<file path="config.mk">
export PLATFORM = asap7
export DESIGN_NAME = dmem_port_arbiter
export DESIGN_NICKNAME = d
export VERILOG_FILES = /design/src/rtl/mem_pkg.sv /design/src/rtl/load_align.sv /design/src/rtl/dmem_port_arbiter.sv
export SDC_FILE = /design/constraint.sdc
export NUM_CORES = 1
export LEC_CHECK = 0
export ABC_AREA = 1
export ABC_CLOCK_PERIOD_IN_PS = 210
export BUFFER_PORTS_ARGS = -buffer_cell BUFx2_ASAP7_75t_R
export CORE_MARGIN = 1
export CORE_UTILIZATION = 51
export CORNER = BC
export DETAILED_ROUTE_END_ITERATION = 8
export GPL_TIMING_DRIVEN = 0
export HOLD_SLACK_MARGIN = 12.0
export PLACE_DENSITY = 0.92
export SETUP_SLACK_MARGIN = 5.0
export SLEW_MARGIN = 5
export SYNTH_ARGS = -nofsm -noshare
export SYNTH_HDL_FRONTEND = slang
export SYNTH_SLANG_ARGS = --single-unit
</file>
<file path="constraint.sdc">
# times in ps, capacitances in fF
create_clock -name clk_in -period 210 [get_ports clk_in]
set_input_delay 21 -clock clk_in [delete_from_list [all_inputs] [get_ports clk_in]]
set_output_delay 21 -clock clk_in [all_outputs]
set_load 10 [all_outputs]
</file>
<file path="src/rtl/mem_pkg.sv">
// Shared definitions for the data-memory port: funct3 encodings, the load tracker
// entry, and the decode helpers used by both request paths.
package mem_pkg;

  localparam logic [2:0] F3_LB  = 3'd0;
  localparam logic [2:0] F3_LH  = 3'd1;
  localparam logic [2:0] F3_LW  = 3'd2;
  localparam logic [2:0] F3_LBU = 3'd4;
  localparam logic [2:0] F3_LHU = 3'd5;
  localparam logic [2:0] F3_SB  = 3'd0;
  localparam logic [2:0] F3_SH  = 3'd1;
  localparam logic [2:0] F3_SW  = 3'd2;

  // Tracker tag field is sized for the widest tag any core configuration uses.
  localparam int MAX_TAG_W = 8;

  typedef struct packed {
    logic                 valid;
    logic [MAX_TAG_W-1:0] tag;
    logic [2:0]           funct3;
    logic [1:0]           lane;
    logic                 err;
  } ld_track_t;

  function automatic logic ld_bad(input logic [2:0] f3, input logic [1:0] lane);
    case (f3)
      F3_LB, F3_LBU: ld_bad = 1'b0;
      F3_LH, F3_LHU: ld_bad = lane[0];
      F3_LW:         ld_bad = (lane != 2'b00);
      default:       ld_bad = 1'b1;
    endcase
  endfunction

  function automatic logic st_bad(input logic [2:0] f3, input logic [1:0] lane);
    case (f3)
      F3_SB:   st_bad = 1'b0;
      F3_SH:   st_bad = lane[0];
      F3_SW:   st_bad = (lane != 2'b00);
      default: st_bad = 1'b1;
    endcase
  endfunction

  function automatic logic [3:0] st_mask(input logic [2:0] f3);
    case (f3)
      F3_SB:   st_mask = 4'b0001;
      F3_SH:   st_mask = 4'b0011;
      default: st_mask = 4'b1111;
    endcase
  endfunction

endpackage

</file>
<file path="src/rtl/load_align.sv">
// Extracts the addressed byte/halfword from a BRAM word and sign- or zero-extends it.
module load_align
  import mem_pkg::*;
(
  input  logic [2:0]  funct3_i,
  input  logic [1:0]  lane_i,
  input  logic [31:0] word_i,
  output logic [31:0] data_o
);

  logic [31:0] shifted;

  always_comb begin
    shifted = word_i >> {lane_i, 3'b000};
    case (funct3_i)
      F3_LB:   data_o = {{24{shifted[7]}}, shifted[7:0]};
      F3_LH:   data_o = {{16{shifted[15]}}, shifted[15:0]};
      F3_LBU:  data_o = {24'b0, shifted[7:0]};
      F3_LHU:  data_o = {16'b0, shifted[15:0]};
      default: data_o = word_i;
    endcase
  end

endmodule

</file>
<file path="src/rtl/dmem_port_arbiter.sv">
// Shares one BRAM port between loads and committed stores; stores win unless a load
// has waited MAX_WAIT cycles. Loads are tracked through the read latency and returned tagged.
module dmem_port_arbiter
  import mem_pkg::*;
#(
  parameter int ADDR_W       = 12,
  parameter int TAG_W        = 4,
  parameter int READ_LATENCY = 2,
  parameter int MAX_WAIT     = 4
) (
  input  logic              clk_in,
  input  logic              rst_n_in,
  input  logic              ld_valid_in,
  output logic              ld_ready_out,
  input  logic [31:0]       ld_addr_in,
  input  logic [2:0]        ld_funct3_in,
  input  logic [TAG_W-1:0]  ld_tag_in,
  input  logic              st_valid_in,
  output logic              st_ready_out,
  input  logic [31:0]       st_addr_in,
  input  logic [2:0]        st_funct3_in,
  input  logic [31:0]       st_data_in,
  input  logic              flush_in,
  output logic              ldr_valid_out,
  output logic [TAG_W-1:0]  ldr_tag_out,
  output logic [31:0]       ldr_data_out,
  output logic              ldr_err_out,
  output logic              st_err_out,
  output logic              mem_en_out,
  output logic [3:0]        mem_we_out,
  output logic [ADDR_W-1:0] mem_addr_out,
  output logic [31:0]       mem_wdata_out,
  input  logic [31:0]       mem_rdata_in
);

  localparam int WAIT_W = $clog2(MAX_WAIT + 1);
  localparam logic [WAIT_W-1:0] WAIT_MAX = WAIT_W'(MAX_WAIT);

  logic              ld_win, ld_grant, st_grant;
  logic              ld_err, st_err;
  logic [WAIT_W-1:0] wait_q, wait_d;

  logic              mem_en_q, mem_en_d;
  logic [3:0]        mem_we_q, mem_we_d;
  logic [ADDR_W-1:0] mem_addr_q, mem_addr_d;
  logic [31:0]       mem_wdata_q, mem_wdata_d;
  logic              st_err_q, st_err_d;

  ld_track_t         trk_q [0:READ_LATENCY];
  ld_track_t         trk_d [0:READ_LATENCY];

  logic              ldr_valid_q, ldr_valid_d;
  logic [TAG_W-1:0]  ldr_tag_q, ldr_tag_d;
  logic [31:0]       ldr_data_q, ldr_data_d;
  logic              ldr_err_q, ldr_err_d;
  logic [31:0]       aligned;
  logic              unused_bits;

  assign unused_bits = ^{ld_addr_in[31:ADDR_W+2], st_addr_in[31:ADDR_W+2],
                         trk_q[READ_LATENCY].tag};

  load_align u_align (
    .funct3_i (trk_q[READ_LATENCY].funct3),
    .lane_i   (trk_q[READ_LATENCY].lane),
    .word_i   (mem_rdata_in),
    .data_o   (aligned)
  );

  always_comb begin
    // A flushed load still "wins" so the store cannot use that slot to starve it further.
    ld_win   = ld_valid_in && (!st_valid_in || (wait_q == WAIT_MAX));
    ld_grant = ld_win && !flush_in;
    st_grant = st_valid_in && !ld_win;
    ld_err   = ld_bad(ld_funct3_in, ld_addr_in[1:0]);
    st_err   = st_bad(st_funct3_in, st_addr_in[1:0]);

    wait_d = wait_q;
    if (!ld_valid_in || ld_grant) wait_d = '0;
    else if (wait_q != WAIT_MAX)  wait_d = wait_q + 1'b1;

    mem_en_d    = (st_grant && !st_err) || (ld_grant && !ld_err);
    mem_we_d    = (st_grant && !st_err) ? (st_mask(st_funct3_in) << st_addr_in[1:0]) : 4'b0000;
    mem_addr_d  = st_grant ? st_addr_in[ADDR_W+1:2] : ld_addr_in[ADDR_W+1:2];
    mem_wdata_d = st_grant ? (st_data_in << {st_addr_in[1:0], 3'b000}) : 32'b0;
    st_err_d    = st_grant && st_err;

    trk_d[0].valid  = ld_grant;
    trk_d[0].tag    = MAX_TAG_W'(ld_tag_in);
    trk_d[0].funct3 = ld_funct3_in;
    trk_d[0].lane   = ld_addr_in[1:0];
    trk_d[0].err    = ld_err;
    for (int k = 1; k <= READ_LATENCY; k++) trk_d[k] = trk_q[k-1];
    if (flush_in) begin
      for (int k = 0; k <= READ_LATENCY; k++) trk_d[k].valid = 1'b0;
    end

    // The oldest entry lines up with mem_rdata_in; a flush also kills it here.
    ldr_valid_d = trk_q[READ_LATENCY].valid && !flush_in;
    ldr_err_d   = ldr_valid_d && trk_q[READ_LATENCY].err;
    ldr_tag_d   = ldr_valid_d ? trk_q[READ_LATENCY].tag[TAG_W-1:0] : '0;
    ldr_data_d  = (ldr_valid_d && !trk_q[READ_LATENCY].err) ? aligned : 32'b0;
  end

  always_ff @(posedge clk_in) begin
    if (!rst_n_in) begin
      wait_q      <= '0;
      mem_en_q    <= 1'b0;
      mem_we_q    <= 4'b0000;
      mem_addr_q  <= '0;
      mem_wdata_q <= 32'b0;
      st_err_q    <= 1'b0;
      for (int k = 0; k <= READ_LATENCY; k++) trk_q[k] <= '0;
      ldr_valid_q <= 1'b0;
      ldr_tag_q   <= '0;
      ldr_data_q  <= 32'b0;
      ldr_err_q   <= 1'b0;
    end else begin
      wait_q      <= wait_d;
      mem_en_q    <= mem_en_d;
      mem_we_q    <= mem_we_d;
      mem_addr_q  <= mem_addr_d;
      mem_wdata_q <= mem_wdata_d;
      st_err_q    <= st_err_d;
      for (int k = 0; k <= READ_LATENCY; k++) trk_q[k] <= trk_d[k];
      ldr_valid_q <= ldr_valid_d;
      ldr_tag_q   <= ldr_tag_d;
      ldr_data_q  <= ldr_data_d;
      ldr_err_q   <= ldr_err_d;
    end
  end

  assign ld_ready_out  = ld_grant;
  assign st_ready_out  = st_grant;
  assign mem_en_out    = mem_en_q;
  assign mem_we_out    = mem_we_q;
  assign mem_addr_out  = mem_addr_q;
  assign mem_wdata_out = mem_wdata_q;
  assign st_err_out    = st_err_q;
  assign ldr_valid_out = ldr_valid_q;
  assign ldr_tag_out   = ldr_tag_q;
  assign ldr_data_out  = ldr_data_q;
  assign ldr_err_out   = ldr_err_q;

endmodule

</file>
==> summary.md, run 1 <==
| Metric | Value |
|---|---|
| Status | complete, but fails checks |
| Failing checks | negative setup slack |
| Synth warnings | 2 |
| CTS root buffer | BUFx4 |
| Overall power | 2.61 mW |
| Cell type with the largest total area after synthesis | DFFHQNx1 |
| Yosys reg bits | 124 |
| CP Cell Sequence | NAND2x2, NOR2x2, AOI21x1, BUFx3, NAND2x2, INVx1, NAND2x1, NAND2x1 |
| Worst-Margin Slew | 61.3 ps |
| Syn Nets | 790 |
| Syn Area/Cell | 0.126 um^2 |
| Area delta synth->final | 61.3% |
| Fill count | 448 |
| Worst min-delay path class | input port to register |
| PortBufs | 195 |
| DRT antenna net count | 0 |
| Final std cells w/o fill | 1325 |
| First-pass GRT wire length | 3540 um |
| PD cells | 19800 nW/um^2 |
| Gr ovfl total | 0 |
| Clock Path Buffers | 2 |
| WL M4 | 484 um |
| Slew headroom | 0.808 |
| Dpl cell area | 98.6 um^2 |
| Max VDD drop | 6.57 mV |
| DRT M2 WL | 834 um |
| Fin. max-slew vios | 0 |
| Drc violations | 0 |
| Largest cells by area after synthesis | DFFHQNx1, INVx1, AOI21x1 |
| Clock slew at reported path FFs | 13 ps |
| Vias/cell | 6.54 |
| Final setup vio count | 5 |
| Num ports | 233 |
| Worst Hold Launch | mem_rdata_in[3] |
| Crit path from | wait_q[0]$_SDFFE_PP0P_ |
| Detailed Route WL | 3060 um |
| Crit end category | register |
| CTS Sinks | 124 |
| Nets | 1364 |
| Slowest cell delay on critical path | 45 ps |
| Commonest cells after routing, fill and taps aside | BUFx2, INVx1, DFFHQNx1, NOR2x1, NAND2x1 |
| Initial Util | 0.523 |
| TNS Setup | -18.1 ps |
| FP Rows | 46 |
| DR WL M3 | 1550 um |
| WS Path Type | register to register |
| Setup Skew | 3.77 ps |
| P_leak | 80.1 nW |
| Total CTS buffers | 17 |
| Maxcap violations | 0 |
| WP buf/inv | 2 |
| Maximum net fanout on the critical path | 9 |
| Critical path launch point type | register |
| Final hold viol count | 0 |
| Vias in the first global route | 7211 |
| Share of layout cells above drive strength 1 | 0.558 |
| Slowest CP cell | DFFHQNx1 |
| Die Y | 14.7 um |
| Worst-Skew Late Latency | 63 ps |
| CP delay by family, top | simple AND/OR/NAND/NOR gates |
| Tcrit/Tclk final | 1.02 |
| TritonRoute pass-1 iters | 4 |
| Routability-driven placement congestion ratio | 0.581 |
| Hold_ws | 12.2 ps |
| Final Util | 0.844 |
| Unrepaired setup endpoints after global routing | yes |
| Reg2Reg Launch Point | wait_q[0]$_SDFFE_PP0P_ |
| Post-DP HPWL | 1330 um |
| GRT Util Overall | 0.132 |
| Core footprint | 156 um^2 |
| 1st-iter DRT viols | 117 |
| Ys async rst share | 0 |
| Final Worst Setup Slack | -5.03 ps |
| Final instance area | 132 um^2 |
| Area share of the largest cell type after synthesis | 0.442 |
| Post-place setup slack | -1.18 ps |
| Die Wd | 14.7 um |
| Via count of the routed design | 8664 |
| Count of cell types in the netlist | 26 |
| Seq/Total Area, Yosys | 0.442 |
| Tmin final | 215 ps |
| Syn Inst Count | 647 |
| Max Clk Rate | 4650 MHz |
| Die footprint | 215 um^2 |
| Routed len/inst | 2.31 um |
| Cell area after synthesis | 81.8 um^2 |
| Inst Count DP | 934 |
| H-tree Lvls | 4 |
| WP data required | 260 ps |
| Antenna diodes | 0 |
| Largest net degree at the start of global routing | 17 |
| Primary FF master, synth | DFFHQNx1 |
| CP arrival | 265 ps |
| CTS tree | built |
| Most common cell after layout, fill and taps aside | BUFx2 |
routing by layer:
layer / share of wire / track usage / vias up
M1: - / - / 3142
M2: 0.27 / 0.238 / 4296
M3: 0.51 / 0.291 / 1010
M4: 0.16 / 0.0724 / 214
M5: 0.062 / 0.0376 / 2
M6: 0 / 0 / 0
M7: 0 / 0 / -
kinds of logic after synthesis:
logic type                after synthesis  share of synthesized area
and+or+nand+nor                       180                      0.200
xor gates and xnor gates                1                    0.00196
DFF                                   124                      0.442
buffers and inverters                 187                      0.114
AOI/OAI and AO/OA                     155                      0.241
sequential cells by signal (all words and copies together), names as in the netlist:
name / cells
mem_wdata_out: 32
trk_q: 33
mem_addr_out: 12
ldr_tag_out: 4
mem_we_out: 4
mem_en_out: 1
wait_q: 3
st_err_out: 1
ldr_err_out: 1
ldr_data_out: 32
ldr_valid_out: 1
layout make-up:
type	count	area [um^2]	area share
clock inverter	7	0.919	0.00697
clock buffer	24	5.38	0.0408
sequential	124	36.2	0.274
multi-input combinational	336	36.3	0.275
buffer	34	2.83	0.0215
tap	92	2.68	0.0203
timing repair buffer	555	40.9	0.310
inverter	153	6.74	0.0511
final timing paths:
check	cells past startpoint	slack (ps)	endpoint
worst max-delay path	8	-5	mem_en_out$_SDFF_PN0_
worst min-delay path	7	12	ldr_data_out[3]$_SDFF_PN0_
worst max register to register	8	-5	mem_en_out$_SDFF_PN0_
worst min register to register	1	32	trk_q[0][38]$_SDFF_PN0_
where the power goes:
| part | internal (mW) | leakage, nW | switching [mW] |
|---|---|---|---|
| registers | 0.918 | 20.2 | 0.0123 |
| clock network | 0.751 | 5.77 | 0.433 |
| logic | 0.225 | 54.1 | 0.269 |
| total | 1.89 | 80.1 | 0.714 |
cell usage after synthesis (2+ instances only):
| cell type | count |
|---|---|
| INVx1 | 151 |
| BUFx2 | 28 |
| DFFHQNx1 | 124 |
| AND2x2 | 25 |
| AOI211x1 | 27 |
| AO21x1 | 8 |
| NOR2x1 | 67 |
| OAI21x1 | 29 |
| INVx2 | 2 |
| AOI221x1 | 7 |
| NAND2x1 | 61 |
| NOR3x1 | 2 |
| OA21x2 | 21 |
| AND3x1 | 17 |
| BUFx3 | 4 |
| NAND2x2 | 2 |
| AOI21x1 | 51 |
| OR3x1 | 2 |
| OA211x2 | 12 |
what timing repair did:
item / 4_1_cts / 5_1_grt
setup endpoints to repair: 27 / 20
resized for setup: 7 / 9
pin swaps: 2 / 3
setup buffers: 4 / 6
endpoints found under the hold margin: 104 / 69
hold buffers: 196 / 154
worst reg2reg max path, delay by kind of cell (launching register included):
kind                   cells  stage delay (ps)
AND/OR/NAND/NOR            5               96
AO/OA/AOI/OAI              1               16
flip-flops                 1               45
buffers and inverters      2               45
No activity file was read; power rests on OpenSTA's default activity.
==> inputs of run 2 (changes only) <==
--- a/config.mk
+++ b/config.mk
@@ -5,16 +5,15 @@
 export SDC_FILE = /design/constraint.sdc
 export NUM_CORES = 1
 export LEC_CHECK = 0
-export ABC_AREA = 1
 export ABC_CLOCK_PERIOD_IN_PS = 210
 export BUFFER_PORTS_ARGS = -buffer_cell BUFx2_ASAP7_75t_R
 export CORE_MARGIN = 1
-export CORE_UTILIZATION = 51
+export CORE_UTILIZATION = 50
 export CORNER = BC
 export DETAILED_ROUTE_END_ITERATION = 8
 export GPL_TIMING_DRIVEN = 0
 export HOLD_SLACK_MARGIN = 12.0
-export PLACE_DENSITY = 0.92
+export PLACE_DENSITY = 0.91
 export SETUP_SLACK_MARGIN = 5.0
 export SLEW_MARGIN = 5
 export SYNTH_ARGS = -nofsm -noshare
==> summary.md, run 2 <==
| Metric | Value |
|---|---|
| Status | complete, but fails checks |
| Failing checks | negative setup slack |
| H-tree Lvls | 4 (unchanged) |
| P_leak | 81.4 nW (+1.7%) |
| Area share of the largest cell type after synthesis | 0.475 (+0.0330) |
| Total CTS buffers | 17 (unchanged) |
| Maximum net fanout on the critical path | 3 (-6) |
| Tmin final | 211 ps (-3.53 ps) |
| Nets | 1271 (-6.8%) |
| Cell area after synthesis | 76.1 um^2 (-6.9%) |
| PortBufs | 195 (unchanged) |
| Cell type with the largest total area after synthesis | DFFHQNx1 |
| Syn Inst Count | 620 (-4.2%) |
| PD cells | 21600 nW/um^2 (+9.3%) |
| Initial Util | 0.511 (-0.0123) |
| Unrepaired setup endpoints after global routing | yes |
| Fin. max-slew vios | 0 (unchanged) |
| Worst min-delay path class | input port to register |
| Yosys reg bits | 124 (unchanged) |
| Most common cell after layout, fill and taps aside | BUFx2 |
| Via count of the routed design | 8179 (-5.6%) |
| Slowest cell delay on critical path | 43 ps (-2 ps) |
| 1st-iter DRT viols | 177 (+51%) |
| Post-DP HPWL | 1320 um (-1.2%) |
| CP delay by family, top | simple AND/OR/NAND/NOR gates |
| Maxcap violations | 0 (unchanged) |
| Commonest cells after routing, fill and taps aside | BUFx2, INVx1, DFFHQNx1, AND2x2, AO21x1 |
| Area delta synth->final | 60.0% |
| Antenna diodes | 0 (unchanged) |
| FP Rows | 45 (-2.2%) |
| Slowest CP cell | DFFHQNx1 |
| Core footprint | 149 um^2 (-4.7%) |
| WP buf/inv | 3 (+1) |
| Final hold viol count | 0 (unchanged) |
| TNS Setup | -1.50 ps (+16.6 ps) |
| Share of layout cells above drive strength 1 | 0.658 (+0.100) |
| CTS Sinks | 124 (unchanged) |
| WS Path Type | register to primary output |
| CP arrival | 191 ps (-75 ps) |
| Crit-path most repeated cell | INVx2 |
| DRT antenna net count | 0 (unchanged) |
| Synth warnings | 2 (unchanged) |
| First-pass GRT wire length | 3580 um (+1.2%) |
| Setup Skew | 2.85 ps (-0.918 ps) |
| Max Clk Rate | 4730 MHz (+1.7%) |
| Num ports | 233 (unchanged) |
| Gr ovfl total | 0 (unchanged) |
| CP Cell Sequence | INVx2, OR4x1, NAND2x1, INVx2, BUFx6f |
| Syn Nets | 763 (-3.4%) |
| Largest net degree at the start of global routing | 17 (unchanged) |
| Count of cell types in the netlist | 29 (+12%) |
| Seq/Total Area, Yosys | 0.475 (+0.0330) |
| Die footprint | 205 um^2 (-4.4%) |
| Die Wd | 14.3 um (-2.2%) |
| WP data required | 189 ps (-71 ps) |
| TritonRoute pass-1 iters | 4 (unchanged) |
| Primary FF master, synth | DFFHQNx1 |
| Die Y | 14.3 um (-2.2%) |
| Detailed Route WL | 2860 um (-6.5%) |
| Clock slew at reported path FFs | 11 ps (about the same) |
| Ys async rst share | 0 (unchanged) |
| Final Worst Setup Slack | -1.50 ps (+3.53 ps) |
| Routed len/inst | 2.32 um (+0.67%) |
| Vias/cell | 6.64 (+1.6%) |
| Final setup vio count | 1 (-4) |
| Syn Area/Cell | 0.123 um^2 (-2.9%) |
| Vias in the first global route | 7114 (-1.3%) |
| Drc violations | 0 (unchanged) |
| GRT Util Overall | 0.139 (+0.00693) |
| Fill count | 461 (+2.9%) |
| Hold_ws | 12.6 ps (+0.449 ps) |
| CTS tree | built |
| Worst-Skew Late Latency | 62 ps (about the same) |
| Max VDD drop | 9.13 mV (+39%) |
| Tcrit/Tclk final | 1.01 (-0.0168) |
| Crit end category | primary output |
| Most frequent cell after synthesis | INVx1 |
| Critical path launch point type | register |
| Largest Register | trk_q |
| Routability-driven placement congestion ratio | 0.565 (-2.8%) |
| Largest cells by area after synthesis | DFFHQNx1, AND2x2, INVx1 |
| Clock Path Buffers | 2 (unchanged) |
| Max reg flops | 33 (unchanged) |
| Slew headroom | 0.818 (+0.00930) |
| CTS root buffer | BUFx4 |
| Worst-Margin Slew | 58.3 ps (-2.98 ps) |
| Top cells by count, synth | INVx1, DFFHQNx1, AND2x2 |
==> run 2: changes by cell type in the layout (fill, tap and decap cells not counted), sizes merged, moves of 17 or more <==
cell    delta
AND2      +86
BUF       -65
NOR2      -56
NAND2     -53
AOI21     -50
AO21      +42
OAI21     -28
AOI211    -27
OA211     +23
AND3      +18
INV       -17
==> run 2: worst paths after layout <==
| path | start | endpoint | slack, ps | cells past startpoint |
|---|---|---|---|---|
| setup / recovery | wait_q[0]$_SDFFE_PP0P_ | st_ready_out | -1 | 5 |
| hold reg to reg | trk_q[0][37]$_SDFF_PN0_ | ldr_tag_out[1]$_SDFF_PN0_ | 32 | 1 |
| setup reg to reg | wait_q[0]$_SDFFE_PP0P_ | mem_we_out[3]$_SDFF_PN0_ | 5 | 8 |
| hold / removal | st_data_in[25] | mem_wdata_out[25]$_SDFF_PN0_ | 13 | 4 |
==> run 2: cells by family (layout without fill, tap and decap cells) <==
| family | Yosys count | in the layout | share of synthesized area |
|---|---|---|---|
| flip-flops | 124 | 124 | 0.475 |
| XOR/XNOR | 2 | 2 | 0.00422 |
| AND/OR/NAND/NOR | 193 | 193 | 0.225 |
| buffers and inverters | 170 | 691 | 0.116 |
| AO/OA/AOI/OAI | 131 | 131 | 0.180 |
==> run 2: worst min-delay path: stages <==
cell and delay [ps]:
BUFx2 10, AO21x1 13, OR2x2 13, OA211x2 16
==> run 2: report_power, final <==
part | internal, mW | switching [mW] | total, mW | leakage (nW)
logic | 0.242 | 0.216 | 0.457 | 54.9
registers | 0.917 | 0.0104 | 0.928 | 20.3
clock network | 0.821 | 0.425 | 1.25 | 6.22
total | 1.98 | 0.651 | 2.63 | 81.4
==> run 2: final cells by class <==
class | instances | area (um^2) | share of cell area
Clock inverter | 6 | 0.802 | 0.00659
Tap cell | 90 | 2.62 | 0.0216
Inverter | 137 | 6.11 | 0.0502
Sequential cell | 124 | 36.2 | 0.297
Multi-Input combinational cell | 326 | 31.2 | 0.256
Clock buffer | 26 | 5.93 | 0.0488
Timing Repair Buffer | 489 | 36.0 | 0.296
Buffer | 33 | 2.86 | 0.0235
==> run 2: metal layers <==
metal / vias up / share of wire / routed length [um] / GRT usage
M7: - / 0 / 0 / 0
M6: 0 / 0.0010 / 3 / 0
M5: 4 / 0.076 / 217 / 0.0645
M4: 239 / 0.14 / 398 / 0.0617
M3: 879 / 0.53 / 1500 / 0.303
M2: 4093 / 0.26 / 739 / 0.246
M1: 2964 / - / - / -
==> run 2: repair_timing <==
item                       4_1_cts  5_1_grt
hold endpoints to repair       120       64
setup buffers                    4        4
gates resized for setup          9       13
pin swaps                        2       13
hold buffers                   192       98
setup endpoints to repair        2       20
cloned                           0        1
==> run 2: per-stage QoR <==
stage	instances	power, mW	setup WS, ps	utilization	cell area (um^2)
floorplan	620	1.17	17.6	-	76.1
global placement	905	1.26	8.78	0.624	92.9
detailed placement	905	1.26	7.69	0.624	92.9
CTS	1133	2.55	0.588	0.767	114
global route	1231	2.67	-9.31	0.817	122
finish	1231	2.63	-1.50	0.817	122
==> inputs of run 3 (changes only) <==
--- a/config.mk
+++ b/config.mk
@@ -7,13 +7,15 @@
 export LEC_CHECK = 0
 export ABC_CLOCK_PERIOD_IN_PS = 210
 export BUFFER_PORTS_ARGS = -buffer_cell BUFx2_ASAP7_75t_R
+export CELL_PAD_IN_SITES_DETAIL_PLACEMENT = 2
+export CELL_PAD_IN_SITES_GLOBAL_PLACEMENT = 2
 export CORE_MARGIN = 1
-export CORE_UTILIZATION = 50
+export CORE_UTILIZATION = 30
 export CORNER = BC
 export DETAILED_ROUTE_END_ITERATION = 8
 export GPL_TIMING_DRIVEN = 0
 export HOLD_SLACK_MARGIN = 12.0
-export PLACE_DENSITY = 0.91
+export PLACE_DENSITY = 0.92
 export SETUP_SLACK_MARGIN = 5.0
 export SLEW_MARGIN = 5
 export SYNTH_ARGS = -nofsm -noshare
==> summary.md, run 3 (synthesis results as in run 2) <==
| Metric | Value |
|---|---|
| Tmin final | 232 ps (+20.6 ps) |
| Inst Count DP | 931 (+2.9%) |
| P_leak | 81.1 nW (-0.37%) |
| Antenna diodes | 0 (unchanged) |
| CTS root buffer | BUFx4 |
| PortBufs | 195 (unchanged) |
| Max Clk Rate | 4310 MHz (-8.9%) |
| Post-place setup slack | 4.73 ps (-2.96 ps) |
| Relative contribution of the clock network to total power | 0.460 (-0.014) |
| First-pass GRT wire length | 4760 um (+33%) |
| Final hold viol count | 0 (unchanged) |
| Multi-input gate area | 31.2 um^2 (unchanged) |
| PD cells | 21400 nW/um^2 (-1.1%) |
| Routed len/inst | 3.17 um (+36%) |
| P_sw | 690 uW (+6.0%) |
| Clock slew at reported path FFs | 13 ps (about the same) |
| Failing checks | negative setup slack |
| Final setup vio count | 4 (+3) |
| Max reg flops | 33 (unchanged) |
| Gr ovfl total | 0 (unchanged) |
| DRT antenna net count | 0 (unchanged) |
| GRT Util Overall | 0.124 (-0.0151) |
| Core footprint | 249 um^2 (+67%) |
| Largest net degree at the start of global routing | 17 (unchanged) |
| Fin. max-slew vios | 0 (unchanged) |
| Crit end category | primary output |
| Detailed Route WL | 3960 um (+38%) |
| Share of layout cells above drive strength 1 | 0.656 (-0.00211) |
| Final Worst Setup Slack | -22.1 ps (-20.6 ps) |
| Most common cell after layout, fill and taps aside | BUFx2 |
| TNS Setup | -31.6 ps (-30.1 ps) |
| Maximum net fanout on the critical path | 4 (+1) |
| Via count of the routed design | 8218 (+0.48%) |
| Sequential power share | 0.357 (+0.004) |
| Total CTS buffers | 17 (unchanged) |
| Register Area | 36.2 um^2 (about the same) |
| WP data required | 189 ps (about the same) |
| Worst min-delay path class | input port to register |
| WL M4 | 316 um (-21%) |
| Critical path launch point type | register |
| Clock Path Buffers | 2 (unchanged) |
| Num ports | 233 (unchanged) |
| Vias in the first global route | 7656 (+7.6%) |
| Unrepaired setup endpoints after global routing | yes |
| H-tree Lvls | 4 (unchanged) |
| Area delta synth->final | 60.0% (unchanged) |
| Internal | 1.91 mW (-3.4%) |
| Setup Skew | 4.71 ps (+1.87 ps) |
| Max VDD drop | 8.50 mV (-6.9%) |
| DRT M2 WL | 1230 um (+66%) |
| Largest Register | trk_q |
| Tcrit/Tclk final | 1.11 (+0.0983) |
| Die footprint | 321 um^2 (+56%) |
| Switch share | 0.265 (+0.0177) |
| Routability-driven placement congestion ratio | 0.567 (+0.42%) |
| Worst-Margin Slew | 68.7 ps (+10.4 ps) |
| Status | complete, but fails checks |
| Maxcap violations | 0 (unchanged) |
| Worst-Skew Late Latency | 63 ps (about the same) |
| CP arrival | 211 ps (+21 ps) |
| Slew headroom | 0.785 (-0.0325) |
| Die Y | 17.9 um (+25%) |
| Fill count | 1766 (+280%) |
| TritonRoute pass-1 iters | 5 (+1) |
| Final Util | 0.490 (-0.328) |
| WS Path Type | register to primary output |
| FP Rows | 58 (+29%) |
| Combinational Power Share | 0.183 (+0.009) |
| Nets | 1264 (-0.55%) |
| DR WL M3 | 2200 um (+46%) |
| CTS tree | built |
| Initial Util | 0.306 (-0.205) |
| Commonest cells after routing, fill and taps aside | BUFx2, INVx1, DFFHQNx1, AND2x2, AO21x1 |
| Post-DP HPWL | 1670 um (+26%) |
| CTS Sinks | 124 (unchanged) |
| Vias/cell | 6.57 (-1.1%) |
| Final std cells w/o fill | 1250 (+1.5%) |
| Die Wd | 17.9 um (+25%) |
| Drc violations | 0 (unchanged) |
| 1st-iter DRT viols | 81 (-54%) |
==> run 3: worst max-delay path, cell delays in order (launching register included) <==
cell and delay, ps:
DFFHQNx1 47, INVx2 13, OR4x1 35, NAND2x1 19, INVx2 11, BUFx6f 17
==> run 3: layout make-up <==
class                   instances  share of cell area
plain buffers                  33              0.0242
clock buffers                  23              0.0440
clock inverters                 9             0.00635
inverters                     137              0.0501
multi-input cells             326               0.256
flip-flops and latches        124               0.297
well taps                     116              0.0278
repair buffers                482               0.294
==> run 3: final timing paths <==
check | from | to | slack (ps) | cells after the start
max | wait_q[1]$_SDFFE_PP0P_ | st_ready_out | -22 | 5
min | st_addr_in[3] | mem_addr_out[1]$_SDFF_PN0_ | 11 | 5
max reg2reg | wait_q[1]$_SDFFE_PP0P_ | st_err_out$_SDFF_PN0_ | -1 | 7
min reg2reg | trk_q[0][39]$_SDFF_PN0_ | ldr_tag_out[3]$_SDFF_PN0_ | 31 | 1
==> run 3: power by group through the flow <==
stage / sequential [mW] / combinational, mW / clock [mW]
2_1_floorplan: 0.952 / 0.220 / 0
6_report: 0.930 / 0.476 / 1.20
3_3_place_gp: 0.953 / 0.312 / 0
3_5_place_dp: 0.953 / 0.315 / 0
4_1_cts: 0.927 / 0.399 / 1.18
5_1_grt: 0.930 / 0.486 / 1.22
==> run 3: layer usage <==
layer / GRT usage / up-vias / share of wire
M6: 0 / 0 / 0
M7: 0 / - / 0
M2: 0.219 / 4472 / 0.31
M3: 0.296 / 633 / 0.56
M5: 0.0396 / 0 / 0.054
M4: 0.0385 / 163 / 0.080
M1: - / 2950 / -
==> run 3: repair_timing <==
item / CTS / global route
endpoints found under the setup margin: 2 / 41
hold buffers: 195 / 92
setup buffers: 5 / 5
hold endpoints to repair: 121 / 63
cloned: 0 / 4
pin swaps: 4 / 21
resized for setup: 8 / 26
==> run 3: through the flow <==
step           hold WS (ps)  power [mW]  cell area, um^2
2_1_floorplan          20.5        1.17             76.1
3_3_place_gp           32.8        1.26             93.7
3_5_place_dp           33.1        1.27             93.7
5_1_grt                8.87        2.64              122
6_report               10.9        2.60              122
4_1_cts               -14.2        2.50              115
